`config.mk`:
```
export PLATFORM = asap7
export DESIGN_NAME = mem_access_ctrl
export DESIGN_NICKNAME = d
export VERILOG_FILES = /design/src/rtl/mem_access_ctrl.sv
export SDC_FILE = /design/constraint.sdc
export NUM_CORES = 1
export LEC_CHECK = 0
export BUFFER_PORTS_ARGS = -buffer_cell BUFx4_ASAP7_75t_R
export CAP_MARGIN = 30
export CORE_UTILIZATION = 52
export CORNER = BC
export CTS_BUF_LIST = BUFx8_ASAP7_75t_R
export DETAILED_ROUTE_END_ITERATION = 8
export GPL_ROUTABILITY_DRIVEN = 0
export PLACE_DENSITY = 0.92
export REMOVE_ABC_BUFFERS = 1
export SETUP_SLACK_MARGIN = 50.0
export SLEW_MARGIN = 20
export SYNTH_ARGS = -nofsm -noshare
export SYNTH_HDL_FRONTEND = slang
export SYNTH_SLANG_ARGS = --single-unit
```
`constraint.sdc`:
```
# times in ps, capacitances in fF
create_clock -name clk_i -period 510 [get_ports clk_i]
set_clock_uncertainty 10 [all_clocks]
set_input_delay 102 -clock clk_i [delete_from_list [all_inputs] [get_ports clk_i]]
set_output_delay 102 -clock clk_i [all_outputs]
set_load 2 [all_outputs]
```
`src/rtl/mem_access_ctrl.sv`:
```
// Single-request data-memory access controller: IDLE -> ACCESS (strobe held WAIT_CYCLES) -> DONE.
// Define MEM_ACCESS_CTRL_RANGE_CHECK_EN to reject aligned addresses at or above 32'h80.
module mem_access_ctrl #(
   parameter int unsigned WAIT_CYCLES = 2
) (
   input  logic        clk_i,
   input  logic        rst_i,
   input  logic        req_i,
   input  logic        we_i,
   input  logic [31:0] addr_i,
   input  logic [31:0] wdata_i,
   output logic        busy_o,
   output logic        done_o,
   output logic        err_o,
   output logic [31:0] rdata_o,
   output logic        memread_o,
   output logic        memwrite_o,
   output logic [31:0] memaddr_o,
   output logic [31:0] writedata_o,
   input  logic [31:0] memdata_i
);

   typedef enum logic [1:0] {IDLE, ACCESS, DONE} state_e;

   localparam logic [3:0] LAST_CNT = 4'(WAIT_CYCLES - 1);

   state_e      state_q, state_d;
   logic [3:0]  cnt_q, cnt_d;
   logic        we_q, we_d;
   logic [4:0]  word_q, word_d;
   logic [31:0] wdata_q, wdata_d;
   logic [31:0] rdata_q, rdata_d;
   logic        err_q, err_d;
   logic        bad_addr;

`ifdef MEM_ACCESS_CTRL_RANGE_CHECK_EN
   assign bad_addr = (addr_i[1:0] != 2'b00) || (addr_i >= 32'h80);
`else
   // Upper address bits only matter when the range check is built in.
   logic unused_addr_hi;
   assign unused_addr_hi = ^addr_i[31:7];
   assign bad_addr       = (addr_i[1:0] != 2'b00);
`endif

   // NOTE: every _d gets its hold value first, so no path through the case leaves one unassigned (no latches).
   always_comb begin
      state_d = state_q;
      cnt_d   = cnt_q;
      we_d    = we_q;
      word_d  = word_q;
      wdata_d = wdata_q;
      rdata_d = rdata_q;
      err_d   = err_q;
      case (state_q)
         IDLE: begin
            if (req_i) begin
               we_d    = we_i;
               word_d  = addr_i[6:2];
               wdata_d = wdata_i;
               cnt_d   = 4'd0;
               err_d   = bad_addr;
               state_d = bad_addr ? DONE : ACCESS;
            end
         end
         ACCESS: begin
            if (cnt_q == LAST_CNT) begin
               state_d = DONE;
               if (!we_q) rdata_d = memdata_i;
            end else begin
               cnt_d = cnt_q + 4'd1;
            end
         end
         DONE: begin
            err_d   = 1'b0;
            state_d = IDLE;
         end
         default: state_d = IDLE;
      endcase
   end

   // NOTE: sequential state uses non-blocking assignments so all registers update from pre-edge values.
   always_ff @(posedge clk_i) begin
      if (!rst_i) begin
         state_q <= IDLE;
         cnt_q   <= 4'd0;
         we_q    <= 1'b0;
         word_q  <= 5'd0;
         wdata_q <= 32'd0;
         rdata_q <= 32'd0;
         err_q   <= 1'b0;
      end else begin
         state_q <= state_d;
         cnt_q   <= cnt_d;
         we_q    <= we_d;
         word_q  <= word_d;
         wdata_q <= wdata_d;
         rdata_q <= rdata_d;
         err_q   <= err_d;
      end
   end

   // err_q is only ever set on the way into DONE and cleared on the way out.
   assign busy_o      = (state_q != IDLE);
   assign done_o      = (state_q == DONE);
   assign err_o       = err_q;
   assign rdata_o     = rdata_q;
   assign memread_o   = (state_q == ACCESS) && !we_q;
   assign memwrite_o  = (state_q == ACCESS) && we_q;
   assign memaddr_o   = {27'b0, word_q};
   assign writedata_o = wdata_q;

endmodule

```
==> implementation parameters, run 1 <==
Parameter                              Value

Status
  Run status ... finished, final reports clean

STA
  Final total negative setup slack ... 0 ps
  Time the final worst path needs with I/O delays and setup ... 323.1 ps
  Max Transition Viols Final ... 0
  Period Utilization, post-route ... 0.6336
  Final hold vios ... 0
  Tightest Pin Transition ... 160.6 ps
  Highest clock rate ... 3.095 GHz
  Unrepaired setup endpoints after global routing ... false
  Final setup vio count ... 0
  Relative slew slack ... 0.4982

Floorplan
  Cell row count ... 35
  Starting Density ... 0.5340
  Vertical die dimension ... 11.63 um
  Total Die Area ... 135.3 sq um
  Standard cell core area ... 90.32 sq um
  Die Wd ... 11.63 um
  Number of placed I/O pins ... 201

Worst setup path
  Crit path cell chain ... INVx1 -> AND3x4 -> BUFx4
  Family with the most delay on the worst path ... buffers and inverters
  Worst path bufs/invs ... 2
  Endpoint of the worst setup timing path ... memread_o
  Critical register-to-register path endpoint ... rdata_o[9]
  Max incr delay on CP ... 58 ps
  Logic depth of the worst setup path including buffers ... 3
  Kind of launch point of the worst setup path ... flop
  Worst endpoint data arrival time ... 211 ps
  Critical path start-end classification ... reg -> out
  Slowest stage cell, crit path ... DFFHQNx1_ASAP7_75t_R
  FF-to-FF Start ... state_q[0]
  Setup slack, reg-to-reg ... 240 ps
  Launching instance or port of the critical path ... state_q[0]
  Req. time, crit path ... 398 ps
  Highest net fanout along the worst path ... 34
  Number of cells on the worst reg-to-reg path ... 4
  Endpoint class of the critical path ... primary output

GRT
  Number of global-route vias before repair ... 3573
  Maximum number of pins on one net before global-route repair ... 78
  Global-route wire length before repair ... 1684 um
  GRT Resource Usage Total ... 0.09523
  GR Overflow Total ... 0

Finish
  Share of cells above drive strength 1 ... 0.4806
  Area growth, synth to finish ... 32.28%
  Antenna diode count ... 0
  Most frequent cells in the layout ... 148 x BUFx4_ASAP7_75t_R, 79 x INVx1_ASAP7_75t_R, 77 x DFFHQNx1_ASAP7_75t_R
  Fill count ... 471
  Multi-input logic area ... 17.51 sq um
  Seq. cell area ... 22.45 sq um
  Utilization of the core after routing ... 0.7064
  Final #Nets ... 612
  Most common cell after layout, fill and taps aside ... BUFx4_ASAP7_75t_R

Logic synthesis
  Synthesized instance count ... 381
  Fraction of the mapped netlist area in compound gates ... 0.2521
  Netlist cell types ... 24
  Number of warnings issued by yosys ... 1
  Total standard cell area after synthesis ... 48.23 sq um
  Mapped Avg Cell Area ... 0.1266 sq um
  Synthesized-area fraction occupied by adder cells ... 0
  Largest family of logic cells by synthesized area ... compound AO/OA/AOI/OAI gates
  Synth Register Bits ... 77
  Fraction of the mapped netlist area in simple logic gates ... 0.1076
  Fraction of the yosys area taken by sequential cells ... 0.4655
  XOR/XNOR share of the synthesized area ... 0.003325

Pwr
  Leakage ... 41.90 nW
  PwrDens ... 8070 mW/mm^2
  Worst-case vdd ir drop ... 0.002467 V
  Post-route total power ... 0.5149 mW

Job
  Max-capacitance violation count ... 0

Clock network
  Sink Count ... 77
  Cts repair resizes ... 0
  Number of levels the H-tree was split into ... 3
  Total setup buffers inserted after CTS ... 0
  Maximum number of buffers from clock root to sink ... 2
  Clk Latency, worst-skew pair ... 39 ps
  CTS tree ... done
  CTS Buf Count ... 9
  Hold buffer count at CTS ... 0
  CTS root buffer ... BUFx8_ASAP7_75t_R
  Clock-pin transition on the worst setup and hold timing paths ... 12 ps

Routing
  Number of vias after detailed routing ... 3650
  Routed wl M4 ... 194 um
  Highest routed metal layer ... M5
  Routed via count divided by cell count ... 6.229
  Detailed Route WL ... 1068 um
  Detailed Routing Iterations Pass 1 ... 4
  Detail-routed net length per standard cell ... 1.823 um
  DR DRC count ... 0
  DRC marker count from the first detailed-route iteration ... 119
  Routed length on M2 ... 395 um
  Number of antenna-violating nets in the routed design ... 0
  Routed wl M3 ... 421 um

Hold path
  Tightest Hold Check Type ... reg -> reg

Placement
  Port Buf Inserts ... 148
  Detailed placer's ending HPWL ... 797.6 um
[per-stage QoR]
| step | instance area, sq um | hold slack (ps) | instances | worst slack (ps) |
|---|---|---|---|---|
| floorplan | 44.51 | 44.39 | 351 | 210.6 |
| global placement | 61.83 | 45.56 | 571 | 199.5 |
| detailed placement | 61.83 | 46.17 | 571 | 195.0 |
| CTS | 63.80 | 46.90 | 586 | 196.5 |
| global route | 63.80 | 47.50 | 586 | 186.7 |
| finish | 63.80 | 46.81 | 586 | 186.9 |
[layout make-up]
cell class,count,share of cell area
clock inverter,6,0.006170
sequential,77,0.3519
timing repair buffer,150,0.2395
clock buffer,9,0.02468
tie,27,0.01851
tap,70,0.03199
inverter,77,0.05279
multi-input combinational,170,0.2745
[sequential cells by signal (all words and copies together) (netlist names)]
signal       flops
cnt_q            4
writedata_o     32
err_o            1
rdata_o         32
state_q          2
word_q           5
we_q             1
[metal layers]
layer,track usage,up-vias
M1,-,1448
M2,0.2142,1855
M3,0.1541,279
M4,0.06976,68
M5,0.03857,0
M6,0,0
M7,0,-
[logic make-up after synthesis]
logic type / Yosys count
flip-flops: 77
AND/OR/NAND/NOR: 56
AO/OA/AOI/OAI: 113
XOR/XNOR: 1
buffers and inverters: 133
other: 1
[cells in the mapped netlist]
| master | instances | area, sq um |
|---|---|---|
| NAND2x2_ASAP7_75t_R | 1 | 0.1458 |
| TIELOx1_ASAP7_75t_R | 1 | 0.04374 |
| OR4x1_ASAP7_75t_R | 2 | 0.2041 |
| DFFHQNx1_ASAP7_75t_R | 77 | 22.45 |
| INVx1_ASAP7_75t_R | 77 | 3.368 |
| OA211x2_ASAP7_75t_R | 73 | 8.515 |
| NOR2x1_ASAP7_75t_R | 3 | 0.2624 |
| AO32x1_ASAP7_75t_R | 1 | 0.1166 |
| AND4x1_ASAP7_75t_R | 1 | 0.1021 |
| BUFx12f_ASAP7_75t_R | 1 | 0.2624 |
| BUFx4f_ASAP7_75t_R | 1 | 0.1166 |
| OA21x2_ASAP7_75t_R | 4 | 0.4082 |
| AND2x2_ASAP7_75t_R | 3 | 0.2624 |
| BUFx2_ASAP7_75t_R | 41 | 2.989 |
| BUFx3_ASAP7_75t_R | 7 | 0.6124 |
| OA33x2_ASAP7_75t_R | 1 | 0.1458 |
| OR2x2_ASAP7_75t_R | 1 | 0.08748 |
| XOR2x2_ASAP7_75t_R | 1 | 0.1604 |
| AND3x4_ASAP7_75t_R | 1 | 0.2041 |
| NAND2x1_ASAP7_75t_R | 40 | 3.499 |
| BUFx6f_ASAP7_75t_R | 6 | 0.8748 |
| AND3x1_ASAP7_75t_R | 3 | 0.2624 |
| NOR3x1_ASAP7_75t_R | 1 | 0.1604 |
| AO21x1_ASAP7_75t_R | 34 | 2.974 |
[worst min path at each step]
stage | slack (ps) | endpoint | depth (start not counted) | start
after floorplan | 44 | cnt_q[3] | 3 | cnt_q[3]
after global placement | 46 | err_o | 3 | err_o
after detailed placement | 46 | writedata_o[21] | 2 | writedata_o[21]
after CTS | 47 | writedata_o[21] | 2 | writedata_o[21]
after global routing | 48 | writedata_o[2] | 2 | writedata_o[2]
final | 47 | writedata_o[30] | 2 | writedata_o[30]
[worst min-delay path, cell delays in order, from the launching register on]
cell,delay (ps)
DFFHQNx1_ASAP7_75t_R,39
NAND2x1_ASAP7_75t_R,7
OA211x2_ASAP7_75t_R,23
[power by group]
part	internal, mW	switching [mW]
clock network	0.0847	0.0818
registers	0.243	0.00881
logic	0.0561	0.0401
(Power assumes the default switching activity.)
==> run 2: changes to the inputs <==
--- a/config.mk
+++ b/config.mk
@@ -7,12 +7,12 @@
 export LEC_CHECK = 0
 export BUFFER_PORTS_ARGS = -buffer_cell BUFx4_ASAP7_75t_R
 export CAP_MARGIN = 30
-export CORE_UTILIZATION = 52
+export CORE_UTILIZATION = 48
 export CORNER = BC
 export CTS_BUF_LIST = BUFx8_ASAP7_75t_R
 export DETAILED_ROUTE_END_ITERATION = 8
 export GPL_ROUTABILITY_DRIVEN = 0
-export PLACE_DENSITY = 0.92
+export PLACE_DENSITY = 0.87
 export REMOVE_ABC_BUFFERS = 1
 export SETUP_SLACK_MARGIN = 50.0
 export SLEW_MARGIN = 20
==> constraint.sdc (replaced) <==
# times in ps, capacitances in fF
create_clock -name clk_i -period 320 [get_ports clk_i]
set_clock_uncertainty 10 [all_clocks]
set_input_delay 64 -clock clk_i [delete_from_list [all_inputs] [get_ports clk_i]]
set_output_delay 64 -clock clk_i [all_outputs]
set_load 2 [all_outputs]
==> run 2 against run 1 <==
Sequential share of layout area decreased by 0.36 points. Combinational power increased by 61%. Final area is 1.1% higher. Routed wire length increased by 0.94%. Via count is 1.1% higher. Cell count up 0.85%. Clock power increased by 67%. Power rose by 62%. First-iteration DRC count grew 0.84%.
==> implementation parameters, run 2 (same netlist as run 1, synthesis figures left out) <==
Parameter                              Value

Routing
  Number of vias after detailed routing ... 3690
  Routed via count divided by cell count ... 6.244
  DR DRC count ... 0
  Detail-routed net length per standard cell ... 1.824 um
  Detailed Routing Iterations Pass 1 ... 3
  Number of antenna-violating nets in the routed design ... 0
  DRC marker count from the first detailed-route iteration ... 120
  Detailed Route WL ... 1078 um

GRT
  GR Overflow Total ... 0
  GRT Resource Usage Total ... 0.08800
  Number of global-route vias before repair ... 3521
  Global-route wire length before repair ... 1681 um
  Maximum number of pins on one net before global-route repair ... 78

Clock network
  Number of levels the H-tree was split into ... 3
  Sink Count ... 77
  Hold buffer count at CTS ... 0
  CTS tree ... done
  CTS Buf Count ... 9
  Clk Latency, worst-skew pair ... 40 ps
  CTS root buffer ... BUFx8_ASAP7_75t_R
  Maximum number of buffers from clock root to sink ... 2
  Clock-pin transition on the worst setup and hold timing paths ... 13 ps

Worst setup path
  Endpoint class of the critical path ... primary output
  FF-to-FF Start ... state_q[1]
  Highest net fanout along the worst path ... 17
  Setup slack, reg-to-reg ... 100 ps
  Launching instance or port of the critical path ... state_q[0]
  Number of cells on the worst reg-to-reg path ... 5
  Worst endpoint data arrival time ... 187 ps
  Endpoint of the worst setup timing path ... memread_o
  Critical register-to-register path endpoint ... cnt_q[0]
  Kind of launch point of the worst setup path ... flop
  Critical path start-end classification ... reg -> out
  Req. time, crit path ... 246 ps

STA
  Final setup vio count ... 0
  Final total negative setup slack ... 0 ps
  Tightest Pin Transition ... 111.7 ps
  Max Transition Viols Final ... 0
  Highest clock rate ... 3.827 GHz
  Period Utilization, post-route ... 0.8165
  Time the final worst path needs with I/O delays and setup ... 261.3 ps
  Relative slew slack ... 0.6511
  Final hold vios ... 0
  Unrepaired setup endpoints after global routing ... false

Finish
  Multi-input logic area ... 17.61 sq um
  Most frequent cells in the layout ... 148 x BUFx4_ASAP7_75t_R, 77 x INVx1_ASAP7_75t_R, 76 x DFFHQNx1_ASAP7_75t_R
  Seq. cell area ... 22.47 sq um
  Final #Nets ... 616
  Antenna diode count ... 0
  Utilization of the core after routing ... 0.6643
  Fill count ... 488
  Area growth, synth to finish ... 33.74%
  Share of cells above drive strength 1 ... 0.4894
  Most common cell after layout, fill and taps aside ... BUFx4_ASAP7_75t_R

Floorplan
  Standard cell core area ... 97.10 sq um
  Vertical die dimension ... 12.02 um
  Cell row count ... 36
  Die Wd ... 12.02 um
  Starting Density ... 0.4967
  Total Die Area ... 144.6 sq um
  Number of placed I/O pins ... 201

Hold path
  Tightest Hold Check Type ... in -> reg

Status
  Run status ... finished, final reports clean

Pwr
  PwrDens ... 12970 mW/mm^2
  Worst-case vdd ir drop ... 0.004736 V
  Leakage ... 42.69 nW

Job
  Max-capacitance violation count ... 0

Placement
  Port Buf Inserts ... 148
  Detailed placer's ending HPWL ... 796.9 um
## run 2: cell types whose count changed in the layout (fill, tap and decap cells not counted)
| cell | before | now |
|---|---|---|
| BUFx6f_ASAP7_75t_R | 0 | 3 |
| INVx1_ASAP7_75t_R | 79 | 77 |
| AND3x2_ASAP7_75t_R | 0 | 1 |
| BUFx8_ASAP7_75t_R | 9 | 10 |
| DFFHQNx1_ASAP7_75t_R | 77 | 76 |
| DFFHQNx2_ASAP7_75t_R | 0 | 1 |
| INVx2_ASAP7_75t_R | 1 | 0 |
| INVx3_ASAP7_75t_R | 2 | 3 |
| INVx4_ASAP7_75t_R | 0 | 1 |
| INVx5_ASAP7_75t_R | 1 | 0 |
## run 2: routing by layer
layer | vias up | GRT usage | wire length [um]
M1 | 1457 | - | -
M2 | 1874 | 0.2030 | 411
M3 | 286 | 0.1378 | 422
M4 | 73 | 0.06544 | 191
M5 | 0 | 0.03423 | 52
M6 | 0 | 0 | 0
M7 | - | 0 | 0
## run 2: worst max-delay path, stage by stage, from the launching register on
cell	delay (ps)
DFFHQNx2_ASAP7_75t_R	55
INVx1_ASAP7_75t_R	27
AND3x4_ASAP7_75t_R	35
BUFx4_ASAP7_75t_R	25
## run 2: final cells by class
class	instances	area share
Sequential cell	77	0.3483
Multi-Input combinational cell	171	0.2731
Timing Repair Buffer	153	0.2437
Inverter	77	0.05222
Tap cell	72	0.03255
Clock buffer	10	0.02712
Tie cell	27	0.01831
Clock inverter	4	0.004747
## run 2: how the worst min path moves through the flow
stage	cells past startpoint	endpoint	startpoint	slack, ps
final	2	writedata_o[18]	wdata_i[18]	38
after CTS	2	rdata_o[16]	memdata_i[16]	38
after detailed placement	3	err_o	err_o	46
after floorplan	3	cnt_q[3]	cnt_q[3]	44
after global routing	2	rdata_o[24]	memdata_i[24]	37
after global placement	3	err_o	err_o	45
## run 2: what timing repair did
| item | 4_1_cts | 5_1_grt |
|---|---|---|
| pin swaps | 0 | 1 |
| setup buffers | 0 | 0 |
| setup endpoints to repair | 1 | 1 |
| gates cloned | 0 | 1 |
| resized for setup | 1 | 0 |
## run 2: metrics by stage
step / hold WS, ps / area (sq um) / power, mW / setup slack (ps) / cells
3_5_place_dp: 46.07 / 62.33 / 0.5673 / 84.56 / 576
6_report: 38.49 / 64.50 / 0.8364 / 58.73 / 591
3_3_place_gp: 45.48 / 62.33 / 0.5654 / 86.59 / 576
5_1_grt: 36.54 / 64.50 / 0.8573 / 50.79 / 591
2_1_floorplan: 44.39 / 44.51 / 0.4913 / 38.90 / 351
4_1_cts: 37.52 / 64.40 / 0.8386 / 50.10 / 590
## run 2: power breakdown
group | leakage, nW | switching, mW | internal (mW)
logic | 28.4 | 0.0646 | 0.0904
clock network | 1.73 | 0.132 | 0.148
registers | 12.6 | 0.0145 | 0.388
==> run 3: changes to the inputs <==
==> constraint.sdc (replaced) <==
# times in ps, capacitances in fF
create_clock -name clk_i -period 265 [get_ports clk_i]
set_clock_uncertainty 10 [all_clocks]
set_input_delay 53 -clock clk_i [delete_from_list [all_inputs] [get_ports clk_i]]
set_output_delay 53 -clock clk_i [all_outputs]
set_load 2 [all_outputs]
==> run 3 against run 2 <==
Critical path type unchanged. Sequential power grew 21%. Setup slack lost 1.0 ps. Hold slack lost 13 ps. Critical endpoint is now done_o. Via count grew 2.1%. Clock-buffer cell count shrank 1. Clock power grew 14%. Power grew 19%. First-iteration DRC count shrank 11%. Die area is the same.
==> implementation parameters, run 3 (same netlist as run 1, synthesis figures left out) <==
Parameter                              Value

STA
  Max Transition Viols Final ... 0
  Final total negative setup slack ... 0 ps
  Highest clock rate ... 4.824 GHz
  Time the final worst path needs with I/O delays and setup ... 207.3 ps
  Tightest Pin Transition ... 143.8 ps
  Relative slew slack ... 0.5508
  Final setup vio count ... 0
  Unrepaired setup endpoints after global routing ... false
  Period Utilization, post-route ... 0.7822
  Final hold vios ... 0
  Final worst setup slack ... 57.72 ps
  Hold WS ... 25.99 ps

Finish
  Area growth, synth to finish ... 34.04%
  Multi-input logic area ... 17.61 sq um
  Utilization of the core after routing ... 0.6658
  Seq. cell area ... 22.47 sq um
  Design Area, Final ... 64.65 sq um
  Fill count ... 479
  Most common cell after layout, fill and taps aside ... BUFx4_ASAP7_75t_R
  Most frequent cells in the layout ... 148 x BUFx4_ASAP7_75t_R, 77 x INVx1_ASAP7_75t_R, 76 x DFFHQNx1_ASAP7_75t_R
  Antenna diode count ... 0
  Final #Nets ... 620
  Share of cells above drive strength 1 ... 0.4943
  Post-Layout Cell Count ... 596

Hold path
  Number of cells traversed by the worst hold path ... 3
  Tightest Hold Check Type ... in -> reg

Pwr
  Worst-case vdd ir drop ... 0.005211 V
  PwrDens ... 15360 mW/mm^2
  Leakage ... 42.87 nW
  Post-route total power ... 0.9930 mW

GRT
  GR Overflow Total ... 0
  GRT Resource Usage Total ... 0.08999
  Global-route wire length before repair ... 1720 um
  Maximum number of pins on one net before global-route repair ... 78
  Number of global-route vias before repair ... 3599

Clock network
  CTS Buf Count ... 9
  Maximum number of buffers from clock root to sink ... 2
  Number of levels the H-tree was split into ... 3
  Sink Count ... 77
  CTS tree ... done
  Hold buffer count at CTS ... 0
  Clock-pin transition on the worst setup and hold timing paths ... 13 ps
  CTS root buffer ... BUFx8_ASAP7_75t_R
  Clk Latency, worst-skew pair ... 40 ps

Status
  Run status ... finished, final reports clean

Worst setup path
  Req. time, crit path ... 202 ps
  Highest net fanout along the worst path ... 6
  Critical path start-end classification ... reg -> out
  Endpoint class of the critical path ... primary output
  Kind of launch point of the worst setup path ... flop
  Number of cells on the worst reg-to-reg path ... 6
  Worst endpoint data arrival time ... 144 ps

Placement
  Placed instance count ... 577
  Detailed placer's ending HPWL ... 787.5 um
  Pre-CTS WS ... 55.61 ps
  Port Buf Inserts ... 148
  Placed cell areas ... 62.30 sq um

Routing
  Routed via count divided by cell count ... 6.324
  Detailed Routing Iterations Pass 1 ... 2
  Number of vias after detailed routing ... 3769
  DRC marker count from the first detailed-route iteration ... 107
  Detailed Route WL ... 1086 um
  Detail-routed net length per standard cell ... 1.822 um
  Number of antenna-violating nets in the routed design ... 0
  DR DRC count ... 0

Floorplan
  Total Die Area ... 144.6 sq um
  Cell row count ... 36
  Number of placed I/O pins ... 201
  Vertical die dimension ... 12.02 um
  Die Wd ... 12.02 um
  Standard cell core area ... 97.10 sq um
  Starting Density ... 0.4967

Job
  Max-capacitance violation count ... 0
-- run 3: cell count changes in the layout (fill, tap and decap cells not counted), sizes merged --
| cell | delta |
|---|---|
| BUF | +3 |
| INV | +2 |
-- run 3: final cells by class --
class                      count  share of cell area
clock buffer                   9             0.02436
inverter                      77             0.05232
tie                           27             0.01827
sequential                    77              0.3475
multi-input combinational    171              0.2724
tap                           72             0.03248
clock inverter                 6            0.005864
timing repair buffer         157              0.2467
-- run 3: final timing paths --
check                                 from           to  slack [ps]
worst min register to register  state_q[1]   state_q[1]          44
worst max register to register  state_q[0]  rdata_o[19]          61
worst max-delay path            state_q[1]       done_o          58
worst min-delay path             addr_i[1]   state_q[0]          26
-- run 3: timing repair --
action,4_1_cts,5_1_grt
resized for setup,2,0
setup buffers,3,0
endpoints found under the hold margin,0,0
setup endpoints to repair,3,0
-- run 3: worst max-delay path: stages, from the launching register on --
cell,delay (ps)
DFFHQNx2_ASAP7_75t_R,50
INVx1_ASAP7_75t_R,16
AND2x2_ASAP7_75t_R,19
BUFx4_ASAP7_75t_R,18
-- run 3: power breakdown --
part	total (mW)	internal (mW)	leakage (nW)	switching, mW
combinational	0.189	0.109	28.7	0.0793
clock	0.319	0.162	1.60	0.157
sequential	0.485	0.468	12.6	0.0165
-- run 3: routing by layer --
layer / part of all wire / wire length [um] / global-route usage
M7: 0 / 0 / 0
M4: 0.18 / 200 / 0.07277
M2: 0.37 / 399 / 0.2024
M5: 0.041 / 45 / 0.02890
M6: 0 / 0 / 0
M3: 0.41 / 441 / 0.1453
